**src/rtl/video_timing_gen_param.sv**
```systemverilog
// video_timing_gen_param: parametrised raster timing with syncs, line/frame pulses,
// frame counter, clock-enable stall and a lead-ahead fetch coordinate.
module video_timing_gen_param #(
   parameter int H_ACTIVE = 1280,
   parameter int H_FP     = 110,
   parameter int H_SYNC   = 40,
   parameter int H_BP     = 220,
   parameter int V_ACTIVE = 720,
   parameter int V_FP     = 5,
   parameter int V_SYNC   = 5,
   parameter int V_BP     = 20,
   parameter bit HS_POL   = 1'b1,
   parameter bit VS_POL   = 1'b1,
   parameter int FC_MAX   = 60,
   parameter int LEAD     = 2,
   localparam int H_TOTAL = H_ACTIVE + H_FP + H_SYNC + H_BP,
   localparam int V_TOTAL = V_ACTIVE + V_FP + V_SYNC + V_BP,
   localparam int HW      = $clog2(H_TOTAL),
   localparam int VW      = $clog2(V_TOTAL),
   localparam int FW      = $clog2(FC_MAX)
) (
   input  logic          clk_pixel_in,
   input  logic          rst_in,
   input  logic          en_in,
   output logic [HW-1:0] hcount_out,
   output logic [VW-1:0] vcount_out,
   output logic          hs_out,
   output logic          vs_out,
   output logic          ad_out,
   output logic          nl_out,
   output logic          nf_out,
   output logic [FW-1:0] fc_out,
   output logic [HW-1:0] fetch_x_out,
   output logic [VW-1:0] fetch_y_out,
   output logic          fetch_valid_out
);
   localparam logic [HW-1:0] H_LAST = HW'(H_TOTAL - 1);
   localparam logic [HW-1:0] H_ACT  = HW'(H_ACTIVE);
   localparam logic [HW-1:0] HS_BEG = HW'(H_ACTIVE + H_FP);
   localparam logic [HW-1:0] HS_END = HW'(H_ACTIVE + H_FP + H_SYNC);
   localparam logic [HW-1:0] F_RST  = HW'(LEAD - 1);
   localparam logic [VW-1:0] V_LAST = VW'(V_TOTAL - 1);
   localparam logic [VW-1:0] V_ACT  = VW'(V_ACTIVE);
   localparam logic [VW-1:0] VS_BEG = VW'(V_ACTIVE + V_FP);
   localparam logic [VW-1:0] VS_END = VW'(V_ACTIVE + V_FP + V_SYNC);
   localparam logic [FW-1:0] FC_LAST = FW'(FC_MAX - 1);

   logic [HW-1:0] h_nx, fx_nx;
   logic [VW-1:0] v_nx, fy_nx;
   logic          nf_hit;

   // All registered outputs are derived from the position being entered, keeping them aligned.
   always_comb begin
      h_nx   = (hcount_out == H_LAST) ? '0 : hcount_out + 1'b1;
      v_nx   = (hcount_out != H_LAST) ? vcount_out : (vcount_out == V_LAST) ? '0 : vcount_out + 1'b1;
      fx_nx  = (fetch_x_out == H_LAST) ? '0 : fetch_x_out + 1'b1;
      fy_nx  = (fetch_x_out != H_LAST) ? fetch_y_out : (fetch_y_out == V_LAST) ? '0 : fetch_y_out + 1'b1;
      nf_hit = (h_nx == H_ACT) && (v_nx == V_ACT);
   end

   always_ff @(posedge clk_pixel_in or negedge rst_in) begin
      if (!rst_in) begin
         hcount_out      <= H_LAST;
         vcount_out      <= V_LAST;
         hs_out          <= !HS_POL;
         vs_out          <= !VS_POL;
         ad_out          <= 1'b0;
         nl_out          <= 1'b0;
         nf_out          <= 1'b0;
         fc_out          <= '0;
         fetch_x_out     <= F_RST;
         fetch_y_out     <= '0;
         fetch_valid_out <= 1'b1;
      end else begin
         nl_out <= en_in && (h_nx == '0);
         nf_out <= en_in && nf_hit;
         if (en_in) begin
            hcount_out      <= h_nx;
            vcount_out      <= v_nx;
            hs_out          <= (h_nx >= HS_BEG && h_nx < HS_END) ? HS_POL : !HS_POL;
            vs_out          <= (v_nx >= VS_BEG && v_nx < VS_END) ? VS_POL : !VS_POL;
            ad_out          <= (h_nx < H_ACT) && (v_nx < V_ACT);
            fc_out          <= !nf_hit ? fc_out : (fc_out == FC_LAST) ? '0 : fc_out + 1'b1;
            fetch_x_out     <= fx_nx;
            fetch_y_out     <= fy_nx;
            fetch_valid_out <= (fx_nx < H_ACT) && (fy_nx < V_ACT);
         end
      end
   end
endmodule

```
**config.mk**
```make
export PLATFORM = ihp-sg13g2
export DESIGN_NAME = video_timing_gen_param
export DESIGN_NICKNAME = d
export VERILOG_FILES = /design/src/rtl/video_timing_gen_param.sv
export SDC_FILE = /design/constraint.sdc
export NUM_CORES = 1
export LEC_CHECK = 0
export BUFFER_PORTS_ARGS = -buffer_cell sg13g2_buf_2
export CAP_MARGIN = 20
export CORE_MARGIN = 20
export CORE_UTILIZATION = 55
export DETAILED_ROUTE_END_ITERATION = 10
export HOLD_SLACK_MARGIN = 0.05
export PLACE_DENSITY = 0.82
export SLEW_MARGIN = 20
export SYNTH_ARGS = -nofsm -noshare
export SYNTH_HDL_FRONTEND = slang
export SYNTH_SLANG_ARGS = --single-unit
```
**constraint.sdc**
```tcl
create_clock -name clk_pixel_in -period 3.8 [get_ports clk_pixel_in]
set_clock_uncertainty 0.2 [all_clocks]
set_input_delay 0.57 -clock clk_pixel_in [delete_from_list [all_inputs] [get_ports clk_pixel_in]]
set_output_delay 0.57 -clock clk_pixel_in [all_outputs]
set_load 0.02 [all_outputs]
```
==> run summary, run 1 <==
For the global-route wire length before repair, the log shows 17,900 um. The logs give 0.00162 W for the power after layout and 240 ps for the clock latency at the later pin of the worst-skew pair. Traced cell by cell, the critical path runs through or4_1 > nor4_2 > buf_1 > a22oi_1 > a221oi_1 > nand4_1 > mux2_1.

Using the TritonRoute via totals, the vias-per-cell ratio works out to 6.42. The ratio of final minimum period to clock period is 63.9%. In the post-route analysis, the smallest setup slack over all paths is 1370 ps. The tool flagged a number of max-cap violations equal to 0.

STA puts the critical path data required time at 3720 ps. Relative to the synthesized area, the layout overhead comes to 11.6%. Setup repair after global routing left no endpoint under its margin.

The tools report the startpoint type of the worst setup path as a register. The logs give 0 for the total setup buffers inserted after CTS and 26 for the placement row count. The number of warnings printed during yosys synthesis is 1, and the detailed router's first-iteration violation count is 256.

The synthesized netlist occupies a cell area of 0.00574 mm2. The repair_antennas step left the layout with diodes totalling 0. The mean routed wirelength per cell is 24.6 um, and the distinct cell type count after synthesis is 32. Of the cells placed in the final design, the portion with a size suffix greater than 1 is 15.5%. Global routing consumed, on the Metal2 layer, 21.1% of the routing resources. During placement, the flow inserted port buffers numbering 56. The slowest stage of the critical path is the sg13g2_a221oi_1 cell. The highest clock rate came out at 412 MHz.

In this run the clock root is driven by a sg13g2_buf_4. Category of the worst setup path capture point: a register. In this run, post-CTS hold repair placed 0 buffers. In the final design database the tool counted 455 nets. Cell taking the most area after synthesis: sg13g2_dfrbpq_1. The tools report the number of pins exceeding their max-slew limit in the final report as 0.

The run finished with clean final reports. The logs give 0 for the number of max-fanout violations in the final report and 0 for the number of gates resized after cts. For this run, the slowest stage of the critical path takes 470 ps. In this run the tightest slew margin relative to its limit is 79.0%. From left edge to right edge, the die measures 142 um. H-tree depth reported by CTS: 3.

At the placement stage, the worst setup path has a slack of 1440 ps. The total non-filler cell area in the finished layout was 0.00640 mm2; the overall overflow remaining after global route was 0. The data arrival time of the critical path was 2340 ps.

Busiest layer in global routing: Metal2. In this run the remaining antenna-violating nets after routing total 0. The share of the yosys chip area belonging to registers was 46.1%.

The post-placement cell area was 0.00626 mm2; the final critical delay including setup and external delays was 2430 ps. For this design, the sink count on the clock tree is 54. The logs give 0 for the well-tap cell count and 0.141% for the Metal4 usage in global routing. For the pin with the worst max-slew slack, the measured transition is 526 ps.

Maximum fanout encountered on the critical timing path: 8. The category of the most critical setup path was register to register. The number of buffers created by CTS is 9. The run gives 7.74% as the total routing resource utilization after global routing. Of the post-synthesis cell area, the dominant cell type holds 46.1%. For this run, global-route usage on Metal3 was measured as 11.0%. Entering global routing, the biggest net connects 9 pins. The die height was 142 um; the placeable core region was 0.0100 mm2. The library cell used most frequently in the layout, excluding fill and tap cells, is sg13g2_buf_2. In the layout the commonest cells are 56 x sg13g2_buf_2, 54 x sg13g2_dfrbpq_1, 38 x sg13g2_o21ai_1. The initial antenna violation count was 0; the largest buffer count on any clock path was 2. The tools report the static power due to leakage as 254 nW. The number of global-route vias before repair came out at 2,857. Among cell families on the critical path, the largest total delay comes from simple AND/OR/NAND/NOR gates. For this run, design rule violations remaining after detail routing come to 0.

Counting every net in the synthesized netlist gives 380. The die covers 0.0202 mm2. The clock-pin slew of the registers on the worst-case setup and hold paths was 60 ps.

TritonCTS built the clock tree. The mean area per synthesized cell works out to 15.2 um2. For this configuration, the core starts out at a cell density of 57.4%. For this run, the leading register cell type out of synthesis is sg13g2_dfrbpq_1. In this run the power density over the cells is 253 mW/mm2. The run gives 11,100 um as the wire length reported by the detailed router. For this run, the detailed router's first-pass iteration total came to 4.

After synthesis the netlist holds a flip-flop and latch count of 54. The logs give 2,902 for the detailed-route via count and 0 for the number of hold violations in the final report. Combined buffer and inverter count along the critical path: 1. At the end of routability-driven placement, the weighted congestion stood at 0.487. The HPWL after detailed placement is 8790 um. The tightest min-delay check is of the register to register type.

The tools report the setup TNS as 0 ps. The number of placed I/O pins was 57. Setup violations remaining at the end of the flow were counted as 0. For the number of cells produced by synthesis, the log shows 377. The peak supply drop came out at 3480 uV. Measured on the finished design, the core utilization comes to 64.0%.

Yosys attributes the largest share of cell area to sg13g2_dfrbpq_1 46%, sg13g2_o21ai_1 6.0%, sg13g2_nand2_1 4.7%, sg13g2_xnor2_1 4.3%, sg13g2_a21oi_1 4.0%.
## flip-flops by register name, indices dropped and copies added (netlist names)
name / count
fetch_x_out: 11
vcount_out: 10
nl_out: 1
fc_out: 6
vs_out: 1
nf_out: 1
hs_out: 1
fetch_y_out: 10
hcount_out: 11
fetch_valid_out: 1
ad_out: 1
## kinds of logic (layout without fill, tap and decap cells)
kind of cell / count (synthesis) / in the layout / share of synthesized area, %
buffers and inverters: 44 / 119 / 5.41
XOR/XNOR: 22 / 22 / 5.56
AO/OA/AOI/OAI: 83 / 83 / 14.3
flip-flops: 54 / 54 / 46.1
AND/OR/NAND/NOR: 172 / 172 / 28.0
multiplexers: 2 / 2 / 0.632
## layout make-up
type	instances	area [um2]
Fill cell	509	3600
Multi-Input combinational cell	279	2780
Sequential cell	54	2650
Timing Repair Buffer	80	682
Inverter	28	152
Clock buffer	9	131
Clock inverter	2	10.9
## routing by layer
layer	wire [um]	part of all wire, %
Metal4	381	3.4
Metal2	6150	55
Metal3	4600	41
Metal5	2	0.018
## path summary, 6_finish.rpt
check | startpoint | depth (start not counted) | slack [ps] | endpoint
hold reg to reg | hcount_out[8]$_DFFE_PN0P_ | 1 | 100 | hcount_out[8]$_DFFE_PN0P_
setup reg to reg | hcount_out[0]$_DFFE_PN1P_ | 7 | 1370 | fc_out[2]$_DFFE_PN0P_
max in group asynchronous | rst_in | 4 | 2370 | fetch_y_out[4]$_DFFE_PN0P_
min in group asynchronous | rst_in | 1 | 340 | vs_out$_DFFE_PN0P_
hold / removal | hcount_out[8]$_DFFE_PN0P_ | 1 | 100 | hcount_out[8]$_DFFE_PN0P_
setup / recovery | hcount_out[0]$_DFFE_PN1P_ | 7 | 1370 | fc_out[2]$_DFFE_PN0P_
## synthesized netlist by cell type, drive strengths merged, types with 4 or more instances
| cell type | instances |
|---|---|
| a21o | 12 |
| a21oi | 25 |
| a22oi | 6 |
| and2 | 6 |
| and3 | 4 |
| and4 | 5 |
| buf | 16 |
| dfrbpq | 54 |
| inv | 28 |
| nand2 | 38 |
| nand2b | 11 |
| nand3 | 20 |
| nand4 | 17 |
| nor2 | 25 |
| nor3 | 17 |
| nor4 | 12 |
| o21ai | 38 |
| or2 | 9 |
| xnor2 | 17 |
| xor2 | 5 |
## stage by stage
stage / cells / hold slack, ps
finish: 452 / 96.2
global route: 452 / 128
CTS: 452 / 105
detailed placement: 441 / 88.8
global placement: 441 / 84.8
floorplan: 377 / 72.0
## power breakdown
part	internal, W	switching (W)
logic	0.000159	0.000253
registers	0.000907	0.0000931
clock network	0.0000891	0.000121
Power figures use the tool's default switching activity.
==> run 2, diff against run 1 <==
==> constraint.sdc (replaced) <==
create_clock -name clk_pixel_in -period 2.38 [get_ports clk_pixel_in]
set_clock_uncertainty 0.2 [all_clocks]
set_input_delay 0.357 -clock clk_pixel_in [delete_from_list [all_inputs] [get_ports clk_pixel_in]]
set_output_delay 0.357 -clock clk_pixel_in [all_outputs]
set_load 0.02 [all_outputs]
==> run summary, run 2 (same netlist as run 1, synthesis figures left out) <==
The run finished with clean final reports. The number of max-fanout violations in the final report is 0, and the peak supply drop is 5070 uV. The mean routed wirelength per cell works out to 24.1 um. Global routing finished with a remaining overflow of 0. The final critical delay including setup and external delays was 2060 ps; the highest clock rate was 487 MHz. The count of filler cells inserted in the layout came out at 505. At the worst endpoint, the arrival time is 1970 ps. Category of the most critical setup path: register to register. The tools report the total die area as 0.0202 mm2. The static power due to leakage is 258 nW. The share of total power dissipated in combinational logic is 25.6%.

The startpoint type of the worst setup path is a register. The run gives 240 ps as the clock latency at the later pin of the worst-skew pair. Cells with a size suffix above 1 make up 15.9% of the layout.

The run gives 17,500 um as the global-route wire length before repair. In the layout the commonest cells are 58 x sg13g2_buf_2, 54 x sg13g2_dfrbpq_1, 38 x sg13g2_o21ai_1. Leaving out fill and tap cells, the most frequent cell in the layout is sg13g2_buf_2. Internal power comes to 0.00185 W. The worst setup path is captured at a register. The signal on the critical path passes through or4_1 > nor4_2 > nand4_1 > nand2_2 > nand4_1 > mux2_1. The tools report the largest buffer count on any clock path as 2.

Detailed routing inserted a total of 2,926 vias. Among all stages on the critical path, the largest delay is contributed by sg13g2_nand4_1. The logs give 0.00259 W for the power after layout and 0 ps for the setup TNS. The number of pins exceeding their max-slew limit in the final report was 0. The total non-filler cell area in the finished layout was 0.00642 mm2; the remaining max-slew budget at the tightest pin was 84.3%. The data required time of the worst path is 2290 ps.

The top layer reached by signal wires was Metal5. For the detailed router's first-iteration violation count, the log shows 242. Summed over all nets, the switching power comes to 0.000740 W.

The tools report the largest net degree at the start of global routing as 9. The H-tree depth reported by CTS was 3. The number of endpoints failing setup at the final stage came out at 0. The number of antenna diodes in the final layout is 0. The number of placed I/O pins was 57. In this design, the largest share of critical-path delay is due to simple AND/OR/NAND/NOR gates.

The most frequent cell on the critical path was sg13g2_nand4_1. For this run, the post-layout net count is 457. For this run, design rule violations remaining after detail routing come to 0. The initial antenna violation count is 0, and the number of clock sinks seen by CTS is 54.

Per report_power, the sequential group accounts for 61.6% of the total. The detailed router put a total of 5880 um of wire on Metal2. TritonCTS built the clock tree. The combined buffer and inverter count along the critical path is 0, and the power density over the cells is 403 mW/mm2. In the detailed route, the total length drawn on Metal4 is 477 um.

Routability-driven placement finished with a final weighted congestion of 0.486. The worst hold path belongs to the class register to register. The number of clock buffers added by TritonCTS is 9. The average via count per standard cell came out at 6.44. Setup repair after global routing left no endpoint under its margin.

In the final layout, the multi-input gates occupy 0.00278 mm2. The die is 142 um wide. The run gives 7.61% as the total routing resource utilization after global routing. The clock-pin slew of the registers on the worst-case setup and hold paths is 50 ps, and the well-tap cell count is 0. Port buffering added 56 buffers. The buffer cell driving the clock tree root was sg13g2_buf_4. The maximum fanout encountered on the critical timing path was 8. At the pin with the least slew margin, the transition time is 394 ps.

The initial utilization of the core area, before any placement, comes to 57.4%. Net switching is 28.6% of the power. The first detailed-routing pass ran for 4 iterations. In this run, the clock network consumes 12.8% of the power.

The number of gates resized after cts was 0; the ratio of final minimum period to clock period was 86.3%. For the number of hold violations in the final report, the log shows 0. Row generation in the floorplan step produced 26 rows.

The largest registers in the layout are fetch_x_out (11), hcount_out (11). Summing all placed instances gives a cell area of 0.00628 mm2. The total of max-cap violations was 0; the total setup buffers inserted after CTS was 0. The placed wire-length estimate after detailed placement was 8620 um; the number of routed nets with antenna violations was 0.

The delay contributed by the slowest stage of the critical path came out at 350 ps. The number of global-route vias before repair came out at 2,792. For the placeable core region, the log shows 0.0100 mm2.

After clock tree synthesis, the flow added hold-fix buffers numbering 0. The relative area change from synthesis to final layout is 11.9%. Summing all flip-flop and latch instances after layout gives 0.00265 mm2.

The routed design has 10,900 um of wire. The die is 142 um tall. Wire segments on Metal3 add up to 4540 um in the final route.
-- run 2: layer usage --
metal	GRT usage, %	vias up
Metal1	-	1519
Metal2	21.0	1304
Metal3	10.8	95
Metal4	0	8
Metal5	0	-
-- run 2: through the flow --
stage	setup WS (ps)	hold slack [ps]	util [%]	cells
5_1_grt	157	114	64.2	454
3_5_place_dp	359	88.4	62.8	443
3_3_place_gp	448	80.4	62.8	443
2_1_floorplan	589	72.0	-	377
4_1_cts	327	104	64.2	454
6_report	325	99.0	64.2	454
-- run 2: final timing paths --
path                                              end  cells past startpoint  slack [ps]                       from
setup / recovery                fc_out[2]$_DFFE_PN0P_                      6         320  hcount_out[0]$_DFFE_PN1P_
hold / removal              hcount_out[8]$_DFFE_PN0P_                      1         100  hcount_out[8]$_DFFE_PN0P_
setup reg to reg                fc_out[2]$_DFFE_PN0P_                      6         320  hcount_out[0]$_DFFE_PN1P_
hold reg to reg             hcount_out[8]$_DFFE_PN0P_                      1         100  hcount_out[8]$_DFFE_PN0P_
max in group asynchronous  fetch_y_out[0]$_DFFE_PN0P_                      4        1220                     rst_in
min in group asynchronous            nl_out$_DFF_PN0_                      1         170                     rst_in
-- run 2: layout make-up --
class                      instances  share of cell area, %
timing repair buffer              82                   10.9
sequential                        54                   41.2
clock buffer                       9                   2.03
inverter                          28                   2.37
multi-input combinational        279                   43.3
clock inverter                     2                  0.169
-- run 2: power by group through the flow --
stage	Clock (W)	Sequential (W)	Combinational, W
floorplan	0	0.00163	0.000402
global placement	0	0.00160	0.000649
detailed placement	0	0.00161	0.000663
CTS	0.000342	0.00159	0.000668
global route	0.000377	0.00162	0.000733
finish	0.000331	0.00159	0.000662
